==> src/rtl/hook_pkg.sv <==
// rtl/hook_pkg.sv - shared constants and state type for the hook/line controller
package hook_pkg;

  localparam int POS_W = 14;
  localparam int CUT_W = 10;

  typedef enum logic [2:0] {
    ST_IDLE,
    ST_SINK,
    ST_BOTTOM,
    ST_REEL,
    ST_HOOKED,
    ST_CUT
  } state_t;

  localparam logic [POS_W-1:0] H_HOME      = 14'd2790;
  localparam logic [POS_W-1:0] V_HOME      = 14'd620;
  localparam logic [POS_W-1:0] V_MAX       = 14'd4700;
  localparam logic [POS_W-1:0] SINK_STEP   = 14'd15;
  localparam logic [POS_W-1:0] REEL_STEP   = 14'd30;
  localparam logic [POS_W-1:0] HOOKED_STEP = 14'd10;
  localparam logic [CUT_W-1:0] LINE_ROW    = 10'd62;
  localparam logic [CUT_W-1:0] CUT_STEP    = 10'd2;

endpackage

==> src/rtl/div10.sv <==
// rtl/div10.sv - combinational truncating divide-by-ten of a hook position into pixel rows
module div10
  import hook_pkg::*;
(
  input  logic [POS_W-1:0] dividend,
  output logic [CUT_W-1:0] quotient
);

  // Hook positions never exceed V_MAX, so the quotient always fits the row width.
  assign quotient = CUT_W'(dividend / 14'd10);

endmodule

==> src/rtl/hook_ctrl.sv <==
// rtl/hook_ctrl.sv - per-frame hook/line position controller; HOOK_CATCH_CNT_EN adds a catch counter
module hook_ctrl
  import hook_pkg::*;
(
  input  logic             clk,
  input  logic             rst_n,
  input  logic             frame_tick,
  input  logic             btn_cast,
  input  logic             btn_reel,
  input  logic             fish_hit,
  input  logic             cut_req,
  output logic [POS_W-1:0] h_position,
  output logic [POS_W-1:0] v_position,
  output logic             cut,
  output logic [CUT_W-1:0] cut_v,
  output logic             busy,
  output logic             catch_pulse
`ifdef HOOK_CATCH_CNT_EN
  ,
  output logic [7:0]       catch_cnt
`endif
);

  state_t           state_q, state_d;
  logic [POS_W-1:0] v_q, v_d;
  logic [CUT_W-1:0] cut_v_q, cut_v_d;
  logic             catch_q, catch_d;
  logic [CUT_W-1:0] v_row;
  logic [POS_W-1:0] sink_v, reel_v, hooked_v;
  logic [CUT_W-1:0] cut_dec;

  div10 u_div10 (
    .dividend (v_q),
    .quotient (v_row)
  );

  // Saturating steps: the bound is tested before the add/subtract so nothing wraps.
  assign sink_v   = (v_q >= V_MAX - SINK_STEP)    ? V_MAX    : v_q + SINK_STEP;
  assign reel_v   = (v_q <= V_HOME + REEL_STEP)   ? V_HOME   : v_q - REEL_STEP;
  assign hooked_v = (v_q <= V_HOME + HOOKED_STEP) ? V_HOME   : v_q - HOOKED_STEP;
  assign cut_dec  = (cut_v_q <= LINE_ROW + CUT_STEP) ? LINE_ROW : cut_v_q - CUT_STEP;

  always_comb begin
    state_d = state_q;
    v_d     = v_q;
    cut_v_d = cut_v_q;
    catch_d = 1'b0;
    case (state_q)
      ST_IDLE: begin
        if (btn_cast) state_d = ST_SINK;
      end
      ST_SINK, ST_BOTTOM, ST_REEL: begin
        // Any taken transition swallows a coincident frame step.
        if (cut_req) begin
          state_d = ST_CUT;
          cut_v_d = v_row;
        end else if (fish_hit) begin
          state_d = ST_HOOKED;
        end else if (btn_reel && state_q != ST_REEL) begin
          state_d = ST_REEL;
        end else if (frame_tick) begin
          if (state_q == ST_SINK) begin
            v_d = sink_v;
            if (sink_v == V_MAX) state_d = ST_BOTTOM;
          end else if (state_q == ST_REEL) begin
            v_d = reel_v;
            if (reel_v == V_HOME) state_d = ST_IDLE;
          end
        end
      end
      ST_HOOKED: begin
        if (cut_req) begin
          state_d = ST_CUT;
          cut_v_d = v_row;
        end else if (frame_tick) begin
          v_d = hooked_v;
          if (hooked_v == V_HOME) begin
            state_d = ST_IDLE;
            catch_d = 1'b1;
          end
        end
      end
      ST_CUT: begin
        if (frame_tick) begin
          cut_v_d = cut_dec;
          if (cut_dec == LINE_ROW) begin
            state_d = ST_IDLE;
            v_d     = V_HOME;
          end else begin
            v_d = sink_v;
          end
        end
      end
      default: state_d = ST_IDLE;
    endcase
  end

  always_ff @(posedge clk or negedge rst_n) begin
    if (!rst_n) begin
      state_q <= ST_IDLE;
      v_q     <= V_HOME;
      cut_v_q <= LINE_ROW;
      catch_q <= 1'b0;
    end else begin
      state_q <= state_d;
      v_q     <= v_d;
      cut_v_q <= cut_v_d;
      catch_q <= catch_d;
    end
  end

`ifdef HOOK_CATCH_CNT_EN
  logic [7:0] cnt_q;

  always_ff @(posedge clk or negedge rst_n) begin
    if (!rst_n) begin
      cnt_q <= 8'd0;
    end else if (catch_d && cnt_q != 8'hff) begin
      cnt_q <= cnt_q + 8'd1;
    end
  end

  assign catch_cnt = cnt_q;
`endif

  assign h_position  = H_HOME;
  assign v_position  = v_q;
  assign cut         = (state_q == ST_CUT);
  assign cut_v       = cut_v_q;
  assign busy        = (state_q != ST_IDLE);
  assign catch_pulse = catch_q;

endmodule

==> config.mk <==
export PLATFORM = asap7
export DESIGN_NAME = hook_ctrl
export DESIGN_NICKNAME = d
export VERILOG_FILES = /design/src/rtl/hook_pkg.sv /design/src/rtl/div10.sv /design/src/rtl/hook_ctrl.sv
export SDC_FILE = /design/constraint.sdc
export NUM_CORES = 1
export LEC_CHECK = 0
export ABC_AREA = 0
export BUFFER_PORTS_ARGS = -buffer_cell BUFx2_ASAP7_75t_R
export CAP_MARGIN = 5
export CORE_UTILIZATION = 50
export CORNER = WC
export CTS_CLUSTER_DIAMETER = 20
export DETAILED_ROUTE_END_ITERATION = 10
export HOLD_SLACK_MARGIN = 5.0
export PLACE_DENSITY = 0.71
export SETUP_SLACK_MARGIN = 2.0
export SKIP_CTS_REPAIR_TIMING = 1
export SYNTH_ARGS = -nofsm -noshare
export SYNTH_HDL_FRONTEND = slang
export SYNTH_SLANG_ARGS = --single-unit
==> constraint.sdc <==
# times in ps, capacitances in fF
create_clock -name clk -period 1090 [get_ports clk]
set_input_delay 54.5 -clock clk [delete_from_list [all_inputs] [get_ports clk]]
set_output_delay 54.5 -clock clk [all_outputs]
set_load 3 [all_outputs]
Yosys cells after proc, flatten, opt, wreduce, memory -nomap -nowiden:

Cells that the tools add are included.
W data, S select, Z words.

* register bits after elaboration: 28
* output and inout port bits: 41
* word-level logic and storage cells: 87
* bits of input ports: 7

* order comparisons: 4
* $add $sub $neg: 4
* equal/unequal tests: 27
* multiplexer cells: 37
* divide/modulo/power cells: 1
* reductions and logical operators: 10

Operators with widths (number)
* $mux W14: 13
* $mux W3: 14
* $pmux W14 S3: 1
* $mux W10: 3
* $eq A14 B10 Y1 const B: 2
* $le A14 B10 Y1 const B: 2
* $pmux W10 S2: 1
* $ne A6 B6 Y1 const B: 3
* $reduce_and A9 Y1: 2
* $ne A2 B2 Y1 const B: 8
* $add A14 B4 Y14 const B: 1
* $div A14 B4 Y14 const B: 1
* $eq A14 B13 Y1 const B: 1
* $ge A14 B13 Y1 const B: 1
* $sub A14 B4 Y14 const B: 1
* $sub A14 B5 Y14 const B: 1
* $pmux W3 S4: 1
* $eq A10 B6 Y1 const B: 1
* $le A10 B7 Y1 const B: 1
* $sub A10 B2 Y10 const B: 1
* $ne A3 B3 Y1 const B: 3
* $eq A3 B2 Y1 const B: 2
* $eq A3 B3 Y1 const B: 2
* $reduce_bool A3 Y1: 2
* other kinds (11): 15

Depth between registers and ports, before layout:

Gate-level depths: netlist of run 1.

* depth in word-level cells: 11
* depth in mapped cells: 15
* mapped depth without buffers: 12

Modules after synthesis:

Synthesis of run 1 repeated with hierarchy kept, for this count alone.

* cells, all modules: 614
* area, all modules: 69.999 sq um

Modules (own cells, without submodules)
* hook_ctrl: instances 1, area an instance 46.583 sq um, sequential area each 10.614 sq um, cells each 379
* div10: instances 1, area an instance 23.415 sq um, sequential area each 0.000 sq um, cells each 235

Worst setup path before layout of run 1:

Ideal clock, no wire load.

* path kind: flip-flop to flip-flop
* start: reg v_q[12] (netlist: v_position[12])
* end: reg cut_v_q[2] (netlist: cut_v[2])
* setup slack: 386.0 ps
* setup time: 39.7 ps
* stages on the path, launching flop included: 15
* clock period less this slack: 704.0 ps
* required time: 1050.3 ps
* arrival time: 664.3 ps
* buffers on the path: 2
* cells stage by stage: DFFASRHQNx1 INVx2 BUFx6f AND4x1 AOI211x1 OR3x1 AND2x2 AND5x1 AO221x1 BUFx6f OR3x1 MAJx2 AO21x1 AO32x1 AOI22x1

* word-level cells in the longest chain between the ends: 3

Ends and longest elaborated chain
* start, declared: RTL line hook_ctrl.sv:25 `logic [POS_W-1:0] v_q, v_d;`
* start signal, assigned: RTL line hook_ctrl.sv:106 `v_q <= v_d;`
* $div A14 B4 Y14: RTL line div10.sv:10 `assign quotient = CUT_W'(dividend / 14'd10);`
* $mux W10: RTL line hook_ctrl.sv:54, hook_ctrl.sv:72
* $pmux W10 S2: RTL line hook_ctrl.sv:48 `case (state_q)`
* end signal, assigned: RTL line hook_ctrl.sv:107 `cut_v_q <= cut_v_d;`
* end, declared: RTL line hook_ctrl.sv:26 `logic [CUT_W-1:0] cut_v_q, cut_v_d;`

No other way between the ends. The select of a mux whose other input is x is not followed.
A chain may end at the register's enable or synchronous reset.

Worst setup path after layout of run 1:

* start: reg v_q[12] (netlist: v_position[12])
* end: reg cut_v_q[0] (netlist: cut_v[0])

Same word-level chain as after synthesis.

==> run metrics, run 1 <==
Tightest Hold Check Type input port to async pin; clock-pin transition on the worst setup and hold timing paths ~49 ps; number of DRC markers after the initial detailed-route iteration 160; CTS sink cnt 28; Max rail drop VDD 3.13 mV; count of max-cap constraint violations 0; cell at the root of the clock tree BUFx4; total net switching power between 0.2 and 0.25 mW; Unique masters post-synth 47; overall fraction of global-route tracks in use around 9.6%; area of the die about 170 µm²; sequential fraction of the synthesis area about 17%; Area growth, synth to finish 3.62%; number of global-route vias before repair between 4000 and 5000; Ys Warns 1; top cell type's share of synthesized area between 15 and 20%; cell type with the largest total area after synthesis DFFASRHQNx1; placed cell count about 650; RSZ-0062 raised after global routing false; syn_area_per_cell 0.113 µm²; most frequent cells in the layout AO21x1 (54), INVx1 (43), BUFx2 (43); count of input and output buffers 33; count of endpoints failing hold in the final timing report 0; arrival time at the worst endpoint ~950 ps; total congestion overflow 0; Setup violations, final 0; number of buffers created by CTS 3; Crit Path Max Fanout 20; wire length of the first global-routing pass 2.28 mm; Die Width approximately 13 µm; Layout Cells excl Fill 654; routed length per placed instance roughly 2.2 µm; Initial Utilization 51.8%; Crit. End Element flip-flop; power density over the cells around 6300 nW/µm²; global placer's final weighted congestion between 0.5 and 0.6; number of inserted diodes 0; estimated wirelength of the detail-placed design approximately 1.1 mm; Die Height around 13 µm; Switching Share a little over 50%; CTS tree done; critical path class flip-flop to flip-flop; Clock Path Buffers 2; most frequent standard cell in the layout excluding fill and tap cells AO21x1; total wire length roughly 1.4 mm; Synth area leaders DFFASRHQNx1 (17%), AO21x1 (7.6%), AND3x1 (5.6%); final critical-path required period between 800 and 900 ps; Clock Power Share 3.0%; Via-to-Cell Ratio just over 8; standard-cell rows 40; outcome finished clean; headroom to the max-slew limit approximately 17%; Cells after Synth roughly 550; Internal Power approximately 0.2 mW; ratio of cells with drive above 1 in the final layout 29.1%; CP Data Required Time 1147 ps; H-tree level count 1; number of ports placed on the die boundary 48; Critical Path Start Type flip-flop; amount of wire on M3 after detailed routing 725 µm; relative contribution of combinational cells to total power between 80% and 90%; Fmax achieved ~1100 MHz; final antenna-violating net count 0; number of detailed-routing iterations run before antenna repair 3; detailed-routed wire length on M4 roughly 130 µm; residual DRC count 0; final setup skew 6.41 ps; total negative setup slack 0 ps; async set-reset flop share out of synthesis 100%; M2 wire length around 540 µm; clock latency at the later pin of the worst-skew pair between 80 and 90 ps; standby leakage power ~680 nW; pin count of the biggest net entering global routing 25; final count of pins violating max slew 0; Seq pwr share about 16%; final net count between 500 and 600; fraction of the cycle the final worst path needs 81.6%; number of register bits inferred by synthesis 28; Post-Synthesis Cell Area around 62 µm²; measured slew at the worst slew-check pin ~260 ps; total via count after detailed routing between 5000 and 6000; most common flop cell mapped by yosys DFFASRHQNx1; highest metal layer used by the detailed router M5; area of the placeable core roughly 120 µm²
-- critical path: stages, from the launching register on --
cell	delay [ps]
DFFASRHQNx1	196
INVx2	82
OA211x2	73
AOI211x1	37
OR3x1	58
AND3x1	57
OA33x2	43
AND4x1	105
AO22x1	53
AO32x1	45
OR2x2	37
AO21x1	33
OA31x2	40
-- cell usage after synthesis, types with 2 or more instances --
master        n
AND2x2       33
AND2x4        2
AND3x1       40
AND4x1       22
AND5x1        4
AO21x1       54
AO21x2        2
AO221x1      16
AO22x1        2
AO32x1       18
AOI211x1      5
AOI21x1       9
AOI22x1       8
BUFx2        47
BUFx3         5
BUFx4f        3
BUFx6f        6
DFFASRHQNx1  28
INVx1        43
INVx2         4
MAJx2         4
NAND2x1      27
NAND3x1       3
NOR2x1       20
NOR3x1        4
OA211x2       7
OA21x2       29
OA22x2        2
OA31x2        4
OAI21x1      16
OAI22x1       3
OR2x2         8
OR3x1        28
OR4x1         9
OR5x1         5
XNOR2x2      17
XOR2x2        2
-- kinds of logic after synthesis --
group	share of synthesized area (%)
AO/OA/AOI/OAI	33.3
buffers and inverters	12.2
flip-flops	17.1
other	0.141
AND/OR/NAND/NOR	31.5
adder cells (fa/ha/maj)	0.847
XOR/XNOR	4.92
-- per-layer routing --
layer  vias up  track usage, %
M1        1998               -
M2        2935            23.0
M3         333            20.0
M4          33            1.65
M5           0            1.79
M6           0               0
M7           -               0
-- registers in the layout, summed over array words and instances, names as in the netlist --
register     flops
cut_v           10
state_q          3
catch_pulse      1
v_position      14
-- metrics by stage --
step	hold slack [ps]	util, %	setup WS, ps	area [µm²]	power (mW)
after floorplan	11.7	-	386	63.7	0.365
after global placement	76.4	53.2	236	63.6	0.387
after detailed placement	78.2	53.2	221	63.6	0.391
after CTS	-23.4	53.5	212	63.9	0.403
after global routing	12.8	53.7	176	64.2	0.422
final	9.82	53.7	200	64.2	0.407
-- cell type report --
class                           count  area [µm²]
Clock buffer                        3       0.306
Clock inverter                      1      0.0729
Fill cell                         700        55.3
Inverter                           48        2.20
Multi-Input combinational cell    409        43.7
Sequential cell                    28        10.6
Tap cell                           80        2.33
Tie cell                           42        1.84
Timing Repair Buffer               43        3.13
-- power groups by stage --
stage / clock network [mW] / logic, mW / registers [mW]
floorplan: 0 / 0.319 / 0.0457
global placement: 0 / 0.322 / 0.0658
detailed placement: 0 / 0.325 / 0.0662
CTS: 0.0124 / 0.325 / 0.0654
global route: 0.0130 / 0.342 / 0.0676
finish: 0.0123 / 0.328 / 0.0660
-- path summary, 6_finish.rpt --
check,startpoint,endpoint,depth (start not counted),slack (ps)
worst max-delay path,v_position[12],cut_v[0],12,200
worst min-delay path,rst_n,v_position[9],3,10
worst max register to register,v_position[12],cut_v[0],12,200
worst min register to register,cut_v[2],cut_v[2],1,99
max in group asynchronous,rst_n,cut_v[2],4,931
min in group clk,fish_hit,state_q[1],3,25
Note: power is estimated with default switching activity, not from simulation.
==> run 2, diff against run 1 <==
clock period = 830 ps   (was 1090 ps; I/O delays follow)
==> run 2 against run 1 <==
Compared with the run above:
- utilization up 0.84 points
- clock power up 32%
- setup slack worse by 170 ps
- sequential power up 7.4%
- register-to-register slack worse by 170 ps
- flip-flop and latch count unchanged
- non-clock buffer count up 12
- die area unchanged
- routed wire length up 2.0%
- sequential share of layout area down 0.25 points
- clock skew down 0.67 ps
- critical path depth unchanged
- critical path type unchanged
- highest routed layer unchanged
==> run metrics, run 2 (synthesis results as in run 1) <==
outcome finished clean; fraction of the cycle the final worst path needs 96.4% (+15 points); Max rail drop VDD 5.00 mV (+60%); standby leakage power 698 nW (+2.8%); WHS Endpoint cut_v[8]; Filler Cell Count 679 (-3.0%); standard-cell rows 40 (unchanged); worst reg2reg path endpoint cut_v[1]; number of detailed-routing iterations run before antenna repair 4 (+1); CP Data Required Time 882 ps (-265 ps); count of endpoints failing hold in the final timing report 0 (unchanged); number of ports placed on the die boundary 48 (unchanged); number of inserted diodes 0 (unchanged); H-tree level count 1 (unchanged); RSZ-0062 raised after global routing false; wire length of the first global-routing pass 2.34 mm (+2.4%); area of the placeable core 120 µm² (unchanged); Initial Utilization 51.8% (unchanged); total negative setup slack 0 ps (unchanged); number of buffers created by CTS 3 (unchanged); Area growth, synth to finish 5.25%; estimated wirelength of the detail-placed design 1.09 mm (+2.2%); startpoint of the most critical register-to-register path v_position[11]; Clock Path Buffers 2 (unchanged); total via count after detailed routing 5360 (+1.2%); final setup skew 5.74 ps (-0.669 ps); residual DRC count 0 (unchanged); headroom to the max-slew limit 28.9% (+11 points); final antenna-violating net count 0 (unchanged); final critical-path required period 800 ps (-89.3 ps); ratio of cells with drive above 1 in the final layout 30.5% (+1.5 points); number of DRC markers after the initial detailed-route iteration 124 (-23%); Crit. End Element flip-flop; Crit Path Max Fanout 10 (-50%); total congestion overflow 0 (unchanged); Die Width 13.1 µm (unchanged); relative contribution of combinational cells to total power 83.9% (+3.2 points); total wire length 1.45 mm (+2.0%); Switching Share 50.7% (-0.11 points); routed length per placed instance 2.17 µm (+0.14%); Critical Path Start Type flip-flop; FF-to-FF path depth 12 (unchanged); count of input and output buffers 33 (unchanged); Internal Power 0.266 mW (+34%); clock-pin transition on the worst setup and hold timing paths 50 ps (about the same); placed cell count 660 (+2.2%); Layout Cells excl Fill 666 (+1.8%); power density over the cells 8300 nW/µm² (+31%); Die Height 13.1 µm (unchanged); most frequent standard cell in the layout excluding fill and tap cells AO21x1; overall fraction of global-route tracks in use 9.89% (+0.27 points); Clock Power Share 3.0% (about the same); number of flip-flops in the largest register 14 (unchanged); start point of the worst hold path cut_req; critical path class flip-flop to flip-flop; register-to-register setup slack 30 ps (-171 ps); number of global-route vias before repair 4845 (+4.0%); Seq pwr share 13.1% (-3.1 points); Via-to-Cell Ratio 8.05 (-0.67%); CTS sink cnt 28 (unchanged); count of max-cap constraint violations 0 (unchanged); CTS tree done; final count of pins violating max slew 0 (unchanged); arrival time at the worst endpoint 852 ps (-94 ps); Fmax achieved 1250 MHz (+11%); clock latency at the later pin of the worst-skew pair 83 ps (about the same); global placer's final weighted congestion 0.580 (+2.2%); WHS Path Cells 2; final net count 594 (+2.1%); measured slew at the worst slew-check pin 228 ps (-36.6 ps); Tightest Hold Check Type input port to flip-flop; most frequent cells in the layout AO21x1 (54), BUFx2 (52), INVx1 (43); total net switching power 0.274 mW (+33%); cell at the root of the clock tree BUFx4; pin count of the biggest net entering global routing 29 (+16%); Setup violations, final 0 (unchanged); area of the die 172 µm² (unchanged)
-- run 2: how the worst max path moves through the flow --
stage                   startpoint        to  slack, ps  cells after the start
finish              v_position[11]  cut_v[1]         30                     12
global route        v_position[11]  cut_v[1]         10                     12
CTS                 v_position[11]  cut_v[1]         40                     12
detailed placement  v_position[11]  cut_v[1]         45                     12
global placement    v_position[11]  cut_v[1]         54                     12
floorplan           v_position[12]  cut_v[2]        126                     14
-- run 2: through the flow --
stage,area [µm²],utilization [%],worst slack [ps],total power [mW],hold slack (ps)
2_1_floorplan,63.7,-,126,0.479,-1.34
3_3_place_gp,64.7,54.1,53.7,0.516,86.4
3_5_place_dp,64.7,54.1,44.7,0.520,88.6
4_1_cts,65.1,54.4,40.2,0.537,-10.5
5_1_grt,65.2,54.6,9.87,0.563,10.3
6_report,65.2,54.6,29.7,0.541,10.9
-- run 2: final cells by class --
class                           count  area, µm²  area share, %
Clock inverter                      1     0.0729          0.112
Clock buffer                        3      0.306          0.469
Sequential cell                    28       10.6           16.3
Tie cell                           42       1.84           2.82
Inverter                           48       2.20           3.38
Timing Repair Buffer               55       4.14           6.35
Multi-Input combinational cell    409       43.7           67.0
Tap cell                           80       2.33           3.58
-- run 2: power groups by stage --
stage,registers (mW),logic [mW],clock network [mW]
CTS,0.0707,0.450,0.0166
detailed placement,0.0717,0.448,0
global placement,0.0712,0.444,0
global route,0.0725,0.473,0.0174
floorplan,0.0600,0.419,0
finish,0.0709,0.454,0.0162
-- run 2: critical path, cell delays in order (launching register included) --
cell,delay [ps]
DFFASRHQNx1,150
BUFx2,73
OR4x1,63
AO21x2,45
NAND3x1,57
OR3x1,48
AO21x1,29
AND4x1,86
BUFx2,61
AND4x1,54
OR5x1,40
AOI211x1,32
OAI22x1,27
-- run 2: layer usage --
layer	vias to the layer above	track usage [%]	wire (µm)
M7	-	0	0
M6	0	0	0
M5	0	1.89	31
M4	38	1.76	146
M3	371	20.4	746
M2	2929	23.7	522
M1	2022	-	-
==> run 3, diff against run 2 <==
CORE_ASPECT_RATIO = 2   (was default)
==> run 3 against run 2 <==
Compared with the run above:
- sequential power shrank 0.8%
- flip-flop and latch count is the same
- clock-buffer cell count is the same
- final cell count grew 5.7%
- power is essentially flat
- fmax grew 0.34%
- critical path type unchanged
- largest power group unchanged
==> run metrics, run 3 (synthesis results as in run 1) <==
final critical-path required period 798 ps (-2.73 ps); worst reg2reg path endpoint cut_v[0]; WHS Path Cells 3 (+1); WHS Endpoint state_q[1]; count of max-cap constraint violations 0 (unchanged); FF-to-FF path depth 12 (unchanged); Crit Path Max Fanout 11 (+1); critical path class flip-flop to flip-flop; Crit. End Element flip-flop; arrival time at the worst endpoint 857 ps (+5 ps); Initial Utilization 50.5% (-1.3 points); headroom to the max-slew limit 37.9% (+9.0 points); power density over the cells 8150 nW/µm² (-1.7%); Area growth, synth to finish 7.08%; number of global-route vias before repair 4797 (-0.99%); Crit path largest cell delay 144 ps (-6 ps); Max rail drop VDD 2.05 mV (-59%); area of the placeable core 123 µm² (+2.6%); final setup skew 6.62 ps (+0.874 ps); start point of the worst hold path fish_hit; residual DRC count 0 (unchanged); Setup violations, final 0 (unchanged); cell at the root of the clock tree BUFx4; H-tree level count 1 (unchanged); number of inserted diodes 0 (unchanged); amount of wire on M3 after detailed routing 813 µm (+9.0%); count of endpoints failing hold in the final timing report 0 (unchanged); outcome finished clean; number of detailed-routing iterations run before antenna repair 4 (unchanged); standby leakage power 698 nW (about the same); Filler Cell Count 704 (+3.7%); ratio of cells with drive above 1 in the final layout 30.8% (+0.24 points); final net count 596 (+0.34%); overall fraction of global-route tracks in use 9.92% (+0.033 points); clock latency at the later pin of the worst-skew pair 84 ps (about the same); number of flip-flops in the largest register 14 (unchanged); count of input and output buffers 33 (unchanged); register-to-register setup slack 32 ps (+3 ps); routed length per placed instance 2.08 µm (-4.0%); number of ports placed on the die boundary 48 (unchanged); most frequent cells in the layout AO21x1 (54), BUFx2 (54), INVx1 (43); global placer's final weighted congestion 0.620 (+6.8%); cells along the critical path INVx2, AND4x1, AOI211x1, OR3x1, NAND2x1, AO21x1, AND4x1, OA31x2, OA21x2, AO221x1, AO21x1, OA31x2; detailed-routed wire length on M4 138 µm (-5.5%); RSZ-0062 raised after global routing false; number of DRC markers after the initial detailed-route iteration 181 (+46%); estimated wirelength of the detail-placed design 1.10 mm (+1.1%); CTS sink cnt 28 (unchanged); CP Data Required Time 889 ps (+7 ps); Critical Path Start Type flip-flop; final antenna-violating net count 0 (unchanged); area of the die 175 µm² (+1.6%); pin count of the biggest net entering global routing 22 (-24%); CTS tree done; startpoint of the most critical register-to-register path v_position[12]; number of buffers created by CTS 3 (unchanged); final count of pins violating max slew 0 (unchanged); Tightest Hold Check Type input port to flip-flop; Clock Path Buffers 2 (unchanged); total congestion overflow 0 (unchanged); total wire length 1.47 mm (+1.5%); Die Height 17.7 µm (+35%); standard-cell rows 58 (+45%); slowest cell on the critical path DFFASRHQNx1; fraction of the cycle the final worst path needs 96.1% (-0.33 points); launch point of the critical path v_position[12]; Via-to-Cell Ratio 7.79 (-3.2%); overall power of the completed layout 0.541 mW (about the same); M2 wire length 474 µm (-9.2%); wire length of the first global-routing pass 2.32 mm (-0.77%); total negative setup slack 0 ps (unchanged); Die Width 9.87 µm (-25%); measured slew at the worst slew-check pin 199 ps (-28.8 ps); total via count after detailed routing 5482 (+2.3%); clock-pin transition on the worst setup and hold timing paths 51 ps (about the same); Fmax achieved 1250 MHz (+0.34%)
[run 3: cell types whose count changed in the layout (fill, tap and decap cells not counted)]
cell	before	now
BUFx2	52	54
BUFx3	1	2
BUFx6f	1	0
[run 3: layer usage]
metal  track usage [%]  vias up  share of wire [%]
M7                   0        -                  0
M6                   0        0                  0
M5                2.70        0                2.8
M4                1.53       49                9.4
M3                22.3      439                 55
M2                21.1     2968                 32
M1                   -     2026                  -
[run 3: cell type report]
class | count | area [µm²] | share of cell area [%]
flip-flops and latches | 28 | 10.6 | 16.0
tie cells | 42 | 1.84 | 2.77
multi-input cells | 409 | 43.7 | 65.9
inverters | 48 | 2.20 | 3.32
repair buffers | 57 | 4.23 | 6.37
clock inverters | 1 | 0.0729 | 0.110
well taps | 116 | 3.38 | 5.10
clock buffers | 3 | 0.306 | 0.461
[run 3: how the worst max path moves through the flow]
stage,to,cells past startpoint
5_1_grt,cut_v[0],13
3_3_place_gp,cut_v[0],14
6_report,cut_v[0],12
4_1_cts,cut_v[0],12
2_1_floorplan,cut_v[2],14
3_5_place_dp,cut_v[0],12
[run 3: per-stage QoR]
step	cells	hold slack (ps)	util, %	instance area (µm²)	setup WS, ps
after floorplan	589	-1.34	-	63.7	126
after global placement	696	51.1	53.6	65.7	60.6
after detailed placement	696	50.2	53.6	65.7	48.0
after CTS	700	-49.5	53.9	66.1	42.3
after global routing	704	7.25	54.1	66.4	9.99
final	704	10.3	54.1	66.4	32.5
[run 3: where the power goes]
| part | switching, mW | leakage, nW | total (mW) | internal, mW |
|---|---|---|---|---|
| Sequential | 0.0217 | 72.3 | 0.0703 | 0.0486 |
| Combinational | 0.242 | 620 | 0.454 | 0.212 |
| Clock | 0.0107 | 6.01 | 0.0163 | 0.00559 |
| Total | 0.274 | 698 | 0.541 | 0.266 |
[run 3: critical path: cells and delay by family (launching register included)]
family | cells | cell delay [ps]
AOI/OAI and AO/OA | 7 | 293
buffers and inverters | 1 | 61
and+or+nand+nor | 4 | 271
DFF | 1 | 144
